<file path="src/rtl/ace_ar_region_demux.sv">
// ace_ar_region_demux: routes ACE reads to one of NumMst ports by address window,
// keeping every in-flight read on a single target and answering unmapped reads with DECERR.
package culsans_pkg;
    typedef struct packed {
        logic [3:0]  id;
        logic [63:0] addr;
        logic [7:0]  len;
        logic [2:0]  size;
        logic [1:0]  burst;
        logic        lock;
        logic [3:0]  cache;
        logic [2:0]  prot;
        logic [3:0]  qos;
        logic [3:0]  region;
        logic [3:0]  snoop;
        logic [1:0]  bar;
        logic [1:0]  domain;
    } ace_ar_t;
    typedef struct packed {
        logic [3:0]  id;
        logic [63:0] data;
        logic [3:0]  resp;
        logic        last;
    } ace_r_t;
endpackage

module ace_ar_region_demux #(
    parameter int unsigned NumMst = 2,
    parameter int unsigned NumRules = 3,
    parameter int unsigned MaxTxns = 8,
    parameter int unsigned AddrWidth = 64,
    parameter logic [AddrWidth-1:0] RuleBase [NumRules] = '{64'h8000_0000, 64'h1000_0000, 64'h0},
    parameter logic [AddrWidth-1:0] RuleLength [NumRules] = '{64'h4000_0000, 64'h1000, 64'h1000},
    parameter int unsigned RuleTarget [NumRules] = '{0, 1, 1},
    parameter type ar_chan_t = culsans_pkg::ace_ar_t,
    parameter type r_chan_t = culsans_pkg::ace_r_t
) (
    input  logic                    clk_i,
    input  logic                    rst_ni,
    input  ar_chan_t                slv_ar_i,
    input  logic                    slv_ar_valid_i,
    output logic                    slv_ar_ready_o,
    output r_chan_t                 slv_r_o,
    output logic                    slv_r_valid_o,
    input  logic                    slv_r_ready_i,
    output ar_chan_t [NumMst-1:0]   mst_ar_o,
    output logic [NumMst-1:0]       mst_ar_valid_o,
    input  logic [NumMst-1:0]       mst_ar_ready_i,
    input  r_chan_t [NumMst-1:0]    mst_r_i,
    input  logic [NumMst-1:0]       mst_r_valid_i,
    output logic [NumMst-1:0]       mst_r_ready_o,
    output logic                    busy_o,
    output logic                    dec_err_o
);
    localparam int unsigned TgtW = NumMst > 1 ? $clog2(NumMst) : 1;
    localparam int unsigned CntW = $clog2(MaxTxns + 1);

    typedef enum logic {IDLE, RESP} state_t;

    state_t          state, state_next;
    logic [CntW-1:0] cnt;
    logic [TgtW-1:0] cur_tgt, dec_tgt;
    logic            dec_hit, oreg_valid, ar_acc, r_last_hs, err_last;
    logic [AddrWidth:0] addr_x;
    ar_chan_t        oreg, err_ar;
    logic [$bits(err_ar.len)-1:0] beat;

    // Descending scan so the lowest matching rule index wins; one extra bit keeps base+length from wrapping.
    always_comb begin
        dec_hit = 1'b0;
        dec_tgt = '0;
        addr_x = {1'b0, slv_ar_i.addr[AddrWidth-1:0]};
        for (int i = int'(NumRules) - 1; i >= 0; i--) begin
            if (addr_x >= {1'b0, RuleBase[i]} && addr_x < {1'b0, RuleBase[i]} + {1'b0, RuleLength[i]}) begin
                dec_hit = 1'b1;
                dec_tgt = TgtW'(RuleTarget[i]);
            end
        end
    end

    assign slv_ar_ready_o = rst_ni && state == IDLE && cnt < CntW'(MaxTxns)
                          && (cnt == '0 || (dec_hit && dec_tgt == cur_tgt))
                          && (!oreg_valid || mst_ar_ready_i[cur_tgt]);
    assign ar_acc = slv_ar_valid_i && slv_ar_ready_o;
    assign dec_err_o = ar_acc && !dec_hit;
    assign err_last = beat == err_ar.len;
    assign r_last_hs = state == RESP ? slv_r_ready_i && err_last
                                     : mst_r_valid_i[cur_tgt] && slv_r_ready_i && mst_r_i[cur_tgt].last;
    assign busy_o = cnt != '0 || oreg_valid || state != IDLE;
    assign mst_ar_o = {NumMst{oreg}};

    // Downstream R beats are held off while the error responder owns the upstream R channel.
    always_comb begin
        mst_ar_valid_o = '0;
        mst_r_ready_o = '0;
        mst_ar_valid_o[cur_tgt] = oreg_valid;
        mst_r_ready_o[cur_tgt] = rst_ni && state == IDLE && slv_r_ready_i;
        slv_r_o = mst_r_i[cur_tgt];
        slv_r_valid_o = rst_ni && state == IDLE && mst_r_valid_i[cur_tgt];
        if (state == RESP) begin
            slv_r_o = '0;
            slv_r_o.id = err_ar.id;
            slv_r_o.resp = 4'b0011;
            slv_r_o.last = err_last;
            slv_r_valid_o = 1'b1;
        end
    end

    always_comb state_next = state == IDLE ? (dec_err_o ? RESP : IDLE)
                                           : (slv_r_ready_i && err_last ? IDLE : RESP);

    always_ff @(posedge clk_i or negedge rst_ni) begin
        if (!rst_ni) state <= IDLE;
        else state <= state_next;
    end

    always_ff @(posedge clk_i or negedge rst_ni) begin
        if (!rst_ni) begin
            cnt <= '0;
            cur_tgt <= '0;
            oreg_valid <= 1'b0;
            oreg <= '0;
            err_ar <= '0;
            beat <= '0;
        end else begin
            cnt <= cnt + CntW'(ar_acc) - CntW'(r_last_hs && cnt != '0);
            if (ar_acc && dec_hit) begin
                cur_tgt <= dec_tgt;
                oreg <= slv_ar_i;
                oreg_valid <= 1'b1;
            end else if (mst_ar_ready_i[cur_tgt]) begin
                oreg_valid <= 1'b0;
            end
            if (dec_err_o) err_ar <= slv_ar_i;
            beat <= state == RESP ? (slv_r_ready_i ? (err_last ? '0 : beat + 1'b1) : beat) : '0;
        end
    end
endmodule

</file>
<file path="config.mk">
export PLATFORM = ihp-sg13g2
export DESIGN_NAME = ace_ar_region_demux
export DESIGN_NICKNAME = d
export VERILOG_FILES = /design/src/rtl/ace_ar_region_demux.sv
export SDC_FILE = /design/constraint.sdc
export NUM_CORES = 1
export LEC_CHECK = 0
export BUFFER_PORTS_ARGS = -buffer_cell sg13g2_buf_2
export CAP_MARGIN = 15
export CELL_PAD_IN_SITES_DETAIL_PLACEMENT = 1
export CELL_PAD_IN_SITES_GLOBAL_PLACEMENT = 1
export CORE_MARGIN = 18
export CORE_UTILIZATION = 32
export DETAILED_ROUTE_END_ITERATION = 6
export HOLD_SLACK_MARGIN = 0.08
export PLACE_DENSITY = 0.9
export SETUP_SLACK_MARGIN = 0.3
export SYNTH_ARGS = -nofsm -noshare
export SYNTH_HDL_FRONTEND = slang
export SYNTH_SLANG_ARGS = --single-unit
</file>
<file path="constraint.sdc">
create_clock -name clk_i -period 1.6 [get_ports clk_i]
set_input_delay 0.16 -clock clk_i [delete_from_list [all_inputs] [get_ports clk_i]]
set_output_delay 0.16 -clock clk_i [all_outputs]
set_load 0.1 [all_outputs]
</file>
==> flow_summary.json, run 1 <==
{
  "numPortBuffers": 549,
  "fillers": 2236,
  "cap_violations": 0,
  "dieArea_sq_um": 55650,
  "design_area_sq_um": 26210,
  "firstDrtPassIters": 4,
  "worstSetupStartpointType": "flip-flop",
  "synth_top_area_cell": "dfrbpq_1",
  "synth_fp_nets": 1021,
  "area_delta_synth_final_pct": 105.0,
  "tightest_slew_ns": 0.2710,
  "drt_iter0_drc": 674,
  "synth_common_cells": "nand2_1, buf_1, dfrbpq_1",
  "rsz0062_at_grt": "yes",
  "place.gp.congestion": 0.6472,
  "grt_usage": 0.1388,
  "initial_core_util": 0.3266,
  "avgSynthCellArea_sq_um": 16.78,
  "dr_total_vias": 8519,
  "end_kind": "output port",
  "final_util": 0.6695,
  "drv_fanout": 1,
  "seq_area_frac_synth": 0.5057,
  "via_per_inst": 5.827,
  "grt_max_degree": 17,
  "drive_gt1_frac": 0.5793,
  "clk_path_buf_depth": 3,
  "fmax_ghz": 0.6049,
  "antenna_cells": 0,
  "die_w_microns": 235.9,
  "detail-route-antenna-nets": 0,
  "dp_hpwl_mm": 42.16,
  "violations": "fanout limit, setup timing",
  "clk-insertion-delay-late_ns": 0.37,
  "dpl_cell_area_sq_um": 20750,
  "period_needed_ns": 1.653,
  "numClockSinks": 132,
  "path_max_fanout": 8,
  "io_pins": 550,
  "ys_seq_elements": 132,
  "grt_pass1_vias": 8801,
  "die_height_microns": 235.9,
  "cts_tree": "built",
  "hold_viol_final": 0,
  "taps": 0,
  "syn_area_sq_um": 12790,
  "drc": 0,
  "wl_mm": 63.46,
  "ys_warn_count": 1,
  "tns_ns": -0.2206,
  "synth_cell_types": 32,
  "clock-root-buffer": "buf_8",
  "relSlewSlack": 0.8919,
  "core_sq_um": 39150,
  "required_ns": 1.44,
  "arrival_ns": 1.49,
  "p_per_area_nw_per_um2": 581.0,
  "leakagePower_uw": 1.017,
  "rows": 52,
  "slew_violations": 0,
  "ys.flop_type": "dfrbpq_1",
  "fin_crit_sh": 1.033,
  "overflow": 0,
  "holdCritPathClass": "in -> reg",
  "synthTopCellsByArea": "dfrbpq_1, mux2_1, nand2_1, buf_1, a21oi_1",
  "status": "finished, violations left",
  "finClkSkew_ns": 0.01161,
  "criticalPathCategory": "reg -> out",
  "h-tree-depth": 5,
  "ir_worst_vdd_v": 0.007860,
  "nets": 1718,
  "numCtsBuffers": 49,
  "yosysTopAreaCellShare": 0.5057,
  "syn_inst": 762,
  "wire_per_inst_microns": 43.40,
  "antenna_found_initial": 0,
  "grt_pass1_wl_mm": 83.97,
  "setup_violations": 11,
  "setup_ws_ns": -0.05328,
  "clkTransAtPathRegs_ns": 0.03,
  "synth.most_common_cell": "nand2_1",
  "pre_cts_ws_ns": -0.3516
}
## placed cells by master (no fill, tap or decap), types with 6 or more instances in the layout
cell | Yosys | final
nand4_1 | 6 | 6
nor4_2 | 4 | 6
nand3_1 | 10 | 10
buf_8 | 1 | 70
a21oi_2 | 0 | 73
and2_1 | 46 | 45
buf_1 | 133 | 71
xnor2_1 | 8 | 8
buf_2 | 3 | 488
buf_16 | 2 | 135
nor4_1 | 8 | 6
nand2_2 | 0 | 31
dfrbpq_2 | 0 | 13
buf_4 | 12 | 13
nand2_1 | 150 | 119
dlygate4sd3_1 | 0 | 70
dfrbpq_1 | 132 | 119
mux2_1 | 88 | 88
o21ai_1 | 19 | 19
inv_1 | 11 | 13
## metrics by stage
| stage | hold WS (ns) | std cells | power (uW) |
|---|---|---|---|
| after floorplan | 0.2570 | 762 | 7414 |
| after global placement | 0.2776 | 1269 | 10070 |
| after detailed placement | 0.2812 | 1270 | 10170 |
| after CTS | 0.08745 | 1440 | 14830 |
| after global routing | 0.08332 | 1462 | 15600 |
| final | 0.09527 | 1462 | 15230 |
## per-layer routing
layer,vias to the layer above,track usage,routed length [microns],share of wire
Metal1,3967,-,-,-
Metal2,4247,0.3620,34400,0.54
Metal3,303,0.2011,26460,0.42
Metal4,2,0.009560,2545,0.040
Metal5,-,0.0005020,55,0.00087
## logic make-up after synthesis
group	Yosys count	share of synthesized area
and+or+nand+nor	263	0.1737
muxes	88	0.1249
AOI/OAI and AO/OA	108	0.08073
DFF	132	0.5057
xor gates and xnor gates	9	0.01022
buffers and inverters	162	0.1049
## worst max-delay path: stages, from the launching register on
cell and delay, ns:
dfrbpq_2 0.21, buf_8 0.11, buf_8 0.08, buf_16 0.07
buf_16 0.06, buf_16 0.06, and2_2 0.11, a21oi_2 0.05
o21ai_1 0.22, buf_16 0.15
## timing repair
| action | in CTS | in global routing |
|---|---|---|
| setup buffers | 46 | 22 |
| pin swaps | 47 | 45 |
| gates cloned | 0 | 0 |
| gates resized for setup | 189 | 84 |
| endpoints found under the hold margin | 82 | 0 |
| setup endpoints to repair | 211 | 213 |
| hold buffers | 70 | 0 |
## registers in the layout, indices dropped and copies added (netlist names)
signal,flops
state,1
cur_tgt,1
oreg_valid,1
err_ar,12
mst_ar_o,105
cnt,4
beat,8
## power breakdown
part	internal, uW	switching (uW)
Clock	2980	1370
Combinational	2770	3210
Sequential	4780	130
## final cells by class
class,instances,area (sq um),area share
sequential,132,6490,0.2476
multi-input combinational,468,5563,0.2122
clock inverter,4,21.77,0.0008306
timing repair buffer,797,12540,0.4783
clock buffer,50,1511,0.05766
inverter,11,90.72,0.003461
## worst paths after layout
path | cells past startpoint | slack [ns] | startpoint | endpoint
max | 9 | -0.05 | cur_tgt$_DFFE_PN0P_ | slv_r_o[69]
min | 3 | 0.1 | slv_ar_i[58] | mst_ar_o[58]$_DFFE_PN0P_
max reg2reg | 9 | -0.01 | cur_tgt$_DFFE_PN0P_ | cnt[3]$_DFF_PN0_
min reg2reg | 1 | 0.29 | mst_ar_o[85]$_DFFE_PN0P_ | mst_ar_o[85]$_DFFE_PN0P_
max in group asynchronous | 5 | 0.60 | rst_ni | mst_ar_o[87]$_DFFE_PN0P_
min in group asynchronous | 2 | 0.19 | rst_ni | mst_ar_o[74]$_DFFE_PN0P_
Note: power is estimated with default switching activity, not from simulation.
==> run 2, diff against run 1 <==
--- a/config.mk
+++ b/config.mk
@@ -9,11 +9,12 @@
 export CAP_MARGIN = 15
 export CELL_PAD_IN_SITES_DETAIL_PLACEMENT = 1
 export CELL_PAD_IN_SITES_GLOBAL_PLACEMENT = 1
+export CORE_ASPECT_RATIO = 2
 export CORE_MARGIN = 18
 export CORE_UTILIZATION = 32
 export DETAILED_ROUTE_END_ITERATION = 6
 export HOLD_SLACK_MARGIN = 0.08
-export PLACE_DENSITY = 0.9
+export PLACE_DENSITY = 0.79
 export SETUP_SLACK_MARGIN = 0.3
 export SYNTH_ARGS = -nofsm -noshare
 export SYNTH_HDL_FRONTEND = slang
==> flow_summary.json, run 2 (synthesis results as in run 1) <==
{
  "setup_ws_ns": -0.1200,
  "io_pins": 550,
  "period_needed_ns": 1.720,
  "hold_viol_final": 0,
  "clock-root-buffer": "buf_16",
  "drive_gt1_frac": 0.6032,
  "h-tree-depth": 5,
  "end_kind": "flip-flop",
  "detail-route-antenna-nets": 0,
  "grt_pass1_wl_mm": 86.54,
  "numCtsBuffers": 49,
  "grt_max_degree": 17,
  "antenna_cells": 0,
  "rsz0062_at_grt": "yes",
  "clk_path_buf_depth": 3,
  "taps": 0,
  "fillers": 2168,
  "firstDrtPassIters": 5,
  "nets": 1743,
  "cts_tree": "built",
  "ir_worst_vdd_v": 0.01130,
  "numPortBuffers": 549,
  "numClockSinks": 132,
  "status": "finished, violations left",
  "tightest_slew_ns": 0.2650,
  "largest_register_ffs": 105,
  "overflow": 0,
  "drc": 0,
  "finClkSkew_ns": 0.01186,
  "wire_per_inst_microns": 46.63,
  "initial_core_util": 0.3251,
  "design_area_sq_um": 27380,
  "arrival_ns": 1.86,
  "violations": "fanout limit, setup timing",
  "criticalPathCategory": "in -> reg",
  "required_ns": 1.74,
  "p_per_area_nw_per_um2": 613.3,
  "layout_commonest_cell": "buf_2",
  "drv_fanout": 1,
  "fin_crit_sh": 1.075,
  "grt_usage": 0.1440,
  "fmax_ghz": 0.5814,
  "core_sq_um": 39340,
  "die_w_microns": 177.4,
  "finalNonFillerCells": 1487,
  "wl_mm": 69.34,
  "area_delta_synth_final_pct": 114.1,
  "leakagePower_uw": 0.9829,
  "dieArea_sq_um": 56520,
  "grt_pass1_vias": 8856,
  "dr_total_vias": 9017,
  "via_per_inst": 6.064,
  "rows": 74,
  "holdCritPathClass": "in -> async",
  "dpl_cell_area_sq_um": 19830,
  "dp.cells": 1291,
  "worstSetupStartpointType": "input pin",
  "drt_iter0_drc": 763,
  "place.gp.congestion": 0.6095,
  "cap_violations": 0,
  "path_max_fanout": 5,
  "dp_hpwl_mm": 42.29,
  "clk-insertion-delay-late_ns": 0.29,
  "layout_common_cells": "buf_2, buf_16, dfrbpq_1",
  "setup_violations": 34,
  "die_height_microns": 318.7,
  "slew_violations": 0,
  "clkTransAtPathRegs_ns": 0.02,
  "relSlewSlack": 0.8943,
  "antenna_found_initial": 0
}
-- run 2: changes by cell type in the layout (fill, tap and decap cells not counted), moves of 5 or more --
cell	delta
dlygate4sd3_1	-10
buf_1	+17
buf_16	+27
nand2_2	+39
buf_2	-5
nand2_1	-39
-- run 2: area by class of cell --
class | instances | area [sq um] | share of cell area
Multi-Input combinational cell | 468 | 5695 | 0.2080
Sequential cell | 132 | 6486 | 0.2369
Clock inverter | 4 | 21.77 | 0.0007952
Clock buffer | 50 | 2230 | 0.08144
Timing Repair Buffer | 822 | 12870 | 0.4701
Inverter | 11 | 74.39 | 0.002717
-- run 2: worst max-delay path, cell delays in order --
cell,delay (ns)
buf_2,0.07
nor4_1,0.22
nand3_1,0.16
buf_4,0.12
buf_1,0.09
or2_1,0.12
a221oi_1,0.21
buf_2,0.15
buf_1,0.12
buf_1,0.15
a22oi_1,0.11
a221oi_1,0.18
-- run 2: through the flow --
stage	power [uW]	TNS, ns	setup WS, ns	utilization	hold WS (ns)
CTS	16280	0	0.005175	0.6647	0.08761
global route	17160	-9.436	-0.2666	0.6960	0.1014
floorplan	7414	0	0.1336	-	0.2570
detailed placement	9665	-8.506	-0.1648	0.5042	0.2781
global placement	9606	-3.609	-0.09164	0.5042	0.2763
finish	16790	-0.6759	-0.1200	0.6960	0.1320
-- run 2: final timing paths --
| check | startpoint | to | slack [ns] | cells past startpoint |
|---|---|---|---|---|
| max | slv_ar_i[53] | cnt[1]$_DFF_PN0_ | -0.12 | 12 |
| min | rst_ni | mst_ar_o[99]$_DFFE_PN0P_ | 0.13 | 1 |
| max reg2reg | cur_tgt$_DFFE_PN0P_ | cnt[2]$_DFF_PN0_ | -0.12 | 12 |
| min reg2reg | mst_ar_o[81]$_DFFE_PN0P_ | mst_ar_o[81]$_DFFE_PN0P_ | 0.28 | 1 |
| max in group asynchronous | rst_ni | mst_ar_o[5]$_DFFE_PN0P_ | 0.40 | 5 |
| min in group clk_i | slv_ar_i[50] | mst_ar_o[50]$_DFFE_PN0P_ | 0.16 | 3 |
-- run 2: repair_timing --
action | in CTS | in global routing
hold buffers | 59 | 1
setup buffers | 57 | 25
gates resized for setup | 335 | 90
hold endpoints to repair | 70 | 1
setup endpoints to repair | 209 | 212
pin swaps | 83 | 84
-- run 2: where the power goes --
group / switching, uW / total (uW) / internal (uW)
clock: 1610 / 6060 / 4440
sequential: 140 / 4920 / 4780
combinational: 3260 / 5810 / 2550
total: 5010 / 16800 / 11800
-- run 2: layer usage --
layer | routed length (microns) | vias to the layer above | GRT usage
Metal5 | 14 | - | 0
Metal4 | 3936 | 4 | 0.01534
Metal3 | 27360 | 381 | 0.1946
Metal2 | 38040 | 4602 | 0.3871
Metal1 | - | 4030 | -
==> run 3, diff against run 2 <==
--- a/config.mk
+++ b/config.mk
@@ -12,6 +12,7 @@
 export CORE_ASPECT_RATIO = 2
 export CORE_MARGIN = 18
 export CORE_UTILIZATION = 32
+export CTS_BUF_LIST = sg13g2_buf_16
 export DETAILED_ROUTE_END_ITERATION = 6
 export HOLD_SLACK_MARGIN = 0.08
 export PLACE_DENSITY = 0.79
==> flow_summary.json, run 3 (synthesis results as in run 1) <==
{
  "setup_ws_ns": -0.1821,
  "rrSetupSlack_ns": -0.07,
  "violations": "fanout limit, setup timing",
  "slew_violations": 0,
  "dp.cells": 1291,
  "drive_gt1_frac": 0.6005,
  "setup_violations": 110,
  "clk-insertion-delay-late_ns": 0.29,
  "path_max_fanout": 7,
  "pre_cts_ws_ns": -0.1648,
  "endpoint": "mst_ar_o[56]$_DFFE_PN0P_",
  "max_stage_delay_ns": 0.26,
  "period_needed_ns": 1.782,
  "final_util": 0.6993,
  "p_per_area_nw_per_um2": 614.5,
  "area_delta_synth_final_pct": 115.1,
  "timing.rr.end": "cnt[1]$_DFF_PN0_",
  "relSlewSlack": 0.8879,
  "finalNonFillerCells": 1512,
  "r2r_start": "beat[3]$_DFFE_PN0P_",
  "critical-path-slowest-cell": "nor3_2",
  "grt_pass1_vias": 8717,
  "dr_total_vias": 9341,
  "cts_tree": "built",
  "ir_worst_vdd_v": 0.02001,
  "detail-route-antenna-nets": 0,
  "die_height_microns": 318.7,
  "power_uw": 16910,
  "cap_violations": 0,
  "die_w_microns": 177.4,
  "status": "finished, violations left",
  "leakagePower_uw": 0.9733,
  "grt_pass1_wl_mm": 85.38,
  "worstRegToRegCells": 8,
  "layout_common_cells": "buf_2, buf_16, dfrbpq_1",
  "taps": 0,
  "fmax_ghz": 0.5611,
  "drc": 0,
  "core_sq_um": 39340,
  "layout_commonest_cell": "buf_2",
  "fin_crit_sh": 1.114,
  "wl_mm": 70.78,
  "antenna_cells": 0,
  "required_ns": 1.76,
  "holdCritPathClass": "in -> reg",
  "setup.worst_path.start": "slv_ar_i[70]",
  "clock-root-buffer": "buf_16",
  "grt_max_degree": 17,
  "wire_per_inst_microns": 46.81,
  "clkTransAtPathRegs_ns": 0.02,
  "fillers": 2165,
  "drv_fanout": 1,
  "grt_usage": 0.1426,
  "place.gp.congestion": 0.6095,
  "io_pins": 550,
  "largest_register_ffs": 105,
  "end_kind": "flip-flop",
  "nets": 1768,
  "dp_hpwl_mm": 42.29,
  "antenna_found_initial": 0,
  "numCtsBuffers": 49,
  "arrival_ns": 1.94,
  "via_per_inst": 6.178,
  "crit_path_cell_trace": "buf_2, nor4_1, nand3_1, nor3_2, a22oi_1, buf_1, or4_1, buf_8, buf_8, buf_16, buf_16, mux2_1",
  "h-tree-depth": 5,
  "numPortBuffers": 549,
  "rows": 74,
  "firstDrtPassIters": 5,
  "initial_core_util": 0.3251,
  "tightest_slew_ns": 0.2811,
  "overflow": 0,
  "numClockSinks": 132,
  "criticalPathCategory": "in -> reg",
  "rsz0062_at_grt": "yes",
  "worstSetupStartpointType": "input pin",
  "hold_viol_final": 0,
  "dieArea_sq_um": 56520,
  "drt_iter0_drc": 697,
  "finClkSkew_ns": 0.01147,
  "clk_path_buf_depth": 3
}
-- run 3: what timing repair did --
item                       CTS  global route
setup endpoints to repair  209           213
hold buffers                59            10
hold endpoints to repair    70            13
resized for setup          318           112
pin swaps                   79            77
setup buffers               54            44
-- run 3: through the flow --
step           TNS, ns  cell area, sq um  hold slack [ns]
6_report        -9.467             27510           0.1880
5_1_grt         -13.66             27510           0.1445
4_1_cts              0             25900          0.08761
3_5_place_dp    -8.506             19830           0.2781
3_3_place_gp    -3.609             19830           0.2763
2_1_floorplan        0             13570           0.2570
-- run 3: worst max-delay path, delay by kind of cell --
kind | cells | cell delay (ns)
AND/OR/NAND/NOR | 4 | 0.87
buffers and inverters | 6 | 0.58
AO/OA/AOI/OAI | 1 | 0.18
multiplexers | 1 | 0.15
-- run 3: layer usage --
layer | vias to the layer above | wire (microns) | track usage
Metal1 | 4074 | - | -
Metal2 | 4827 | 38420 | 0.3861
Metal3 | 436 | 28280 | 0.1930
Metal4 | 4 | 4061 | 0.01215
Metal5 | - | 17 | 0
-- run 3: report_power, final --
part           total [uW]  internal (uW)  switching, uW
combinational        5930           2580           3350
clock                6060           4440           1620
sequential           4910           4780            130
-- run 3: layout make-up --
type	instances	area [sq um]	share of cell area
inverter	11	90.72	0.003298
multi-input combinational	468	5695	0.2070
clock buffer	49	2223	0.08079
sequential	132	6490	0.2359
timing repair buffer	847	12990	0.4720
clock inverter	5	27.22	0.0009893
-- run 3: worst min-delay path by stage --
stage	start	end	slack [ns]	cells past startpoint
2_1_floorplan	rst_ni	beat[0]$_DFFE_PN0P_	0.26	0
3_3_place_gp	mst_ar_o[88]$_DFFE_PN0P_	mst_ar_o[88]$_DFFE_PN0P_	0.28	1
3_5_place_dp	mst_ar_o[67]$_DFFE_PN0P_	mst_ar_o[67]$_DFFE_PN0P_	0.28	1
4_1_cts	rst_ni	mst_ar_o[67]$_DFFE_PN0P_	0.09	1
5_1_grt	slv_ar_i[51]	mst_ar_o[51]$_DFFE_PN0P_	0.14	3
6_report	slv_ar_i[62]	mst_ar_o[62]$_DFFE_PN0P_	0.19	3
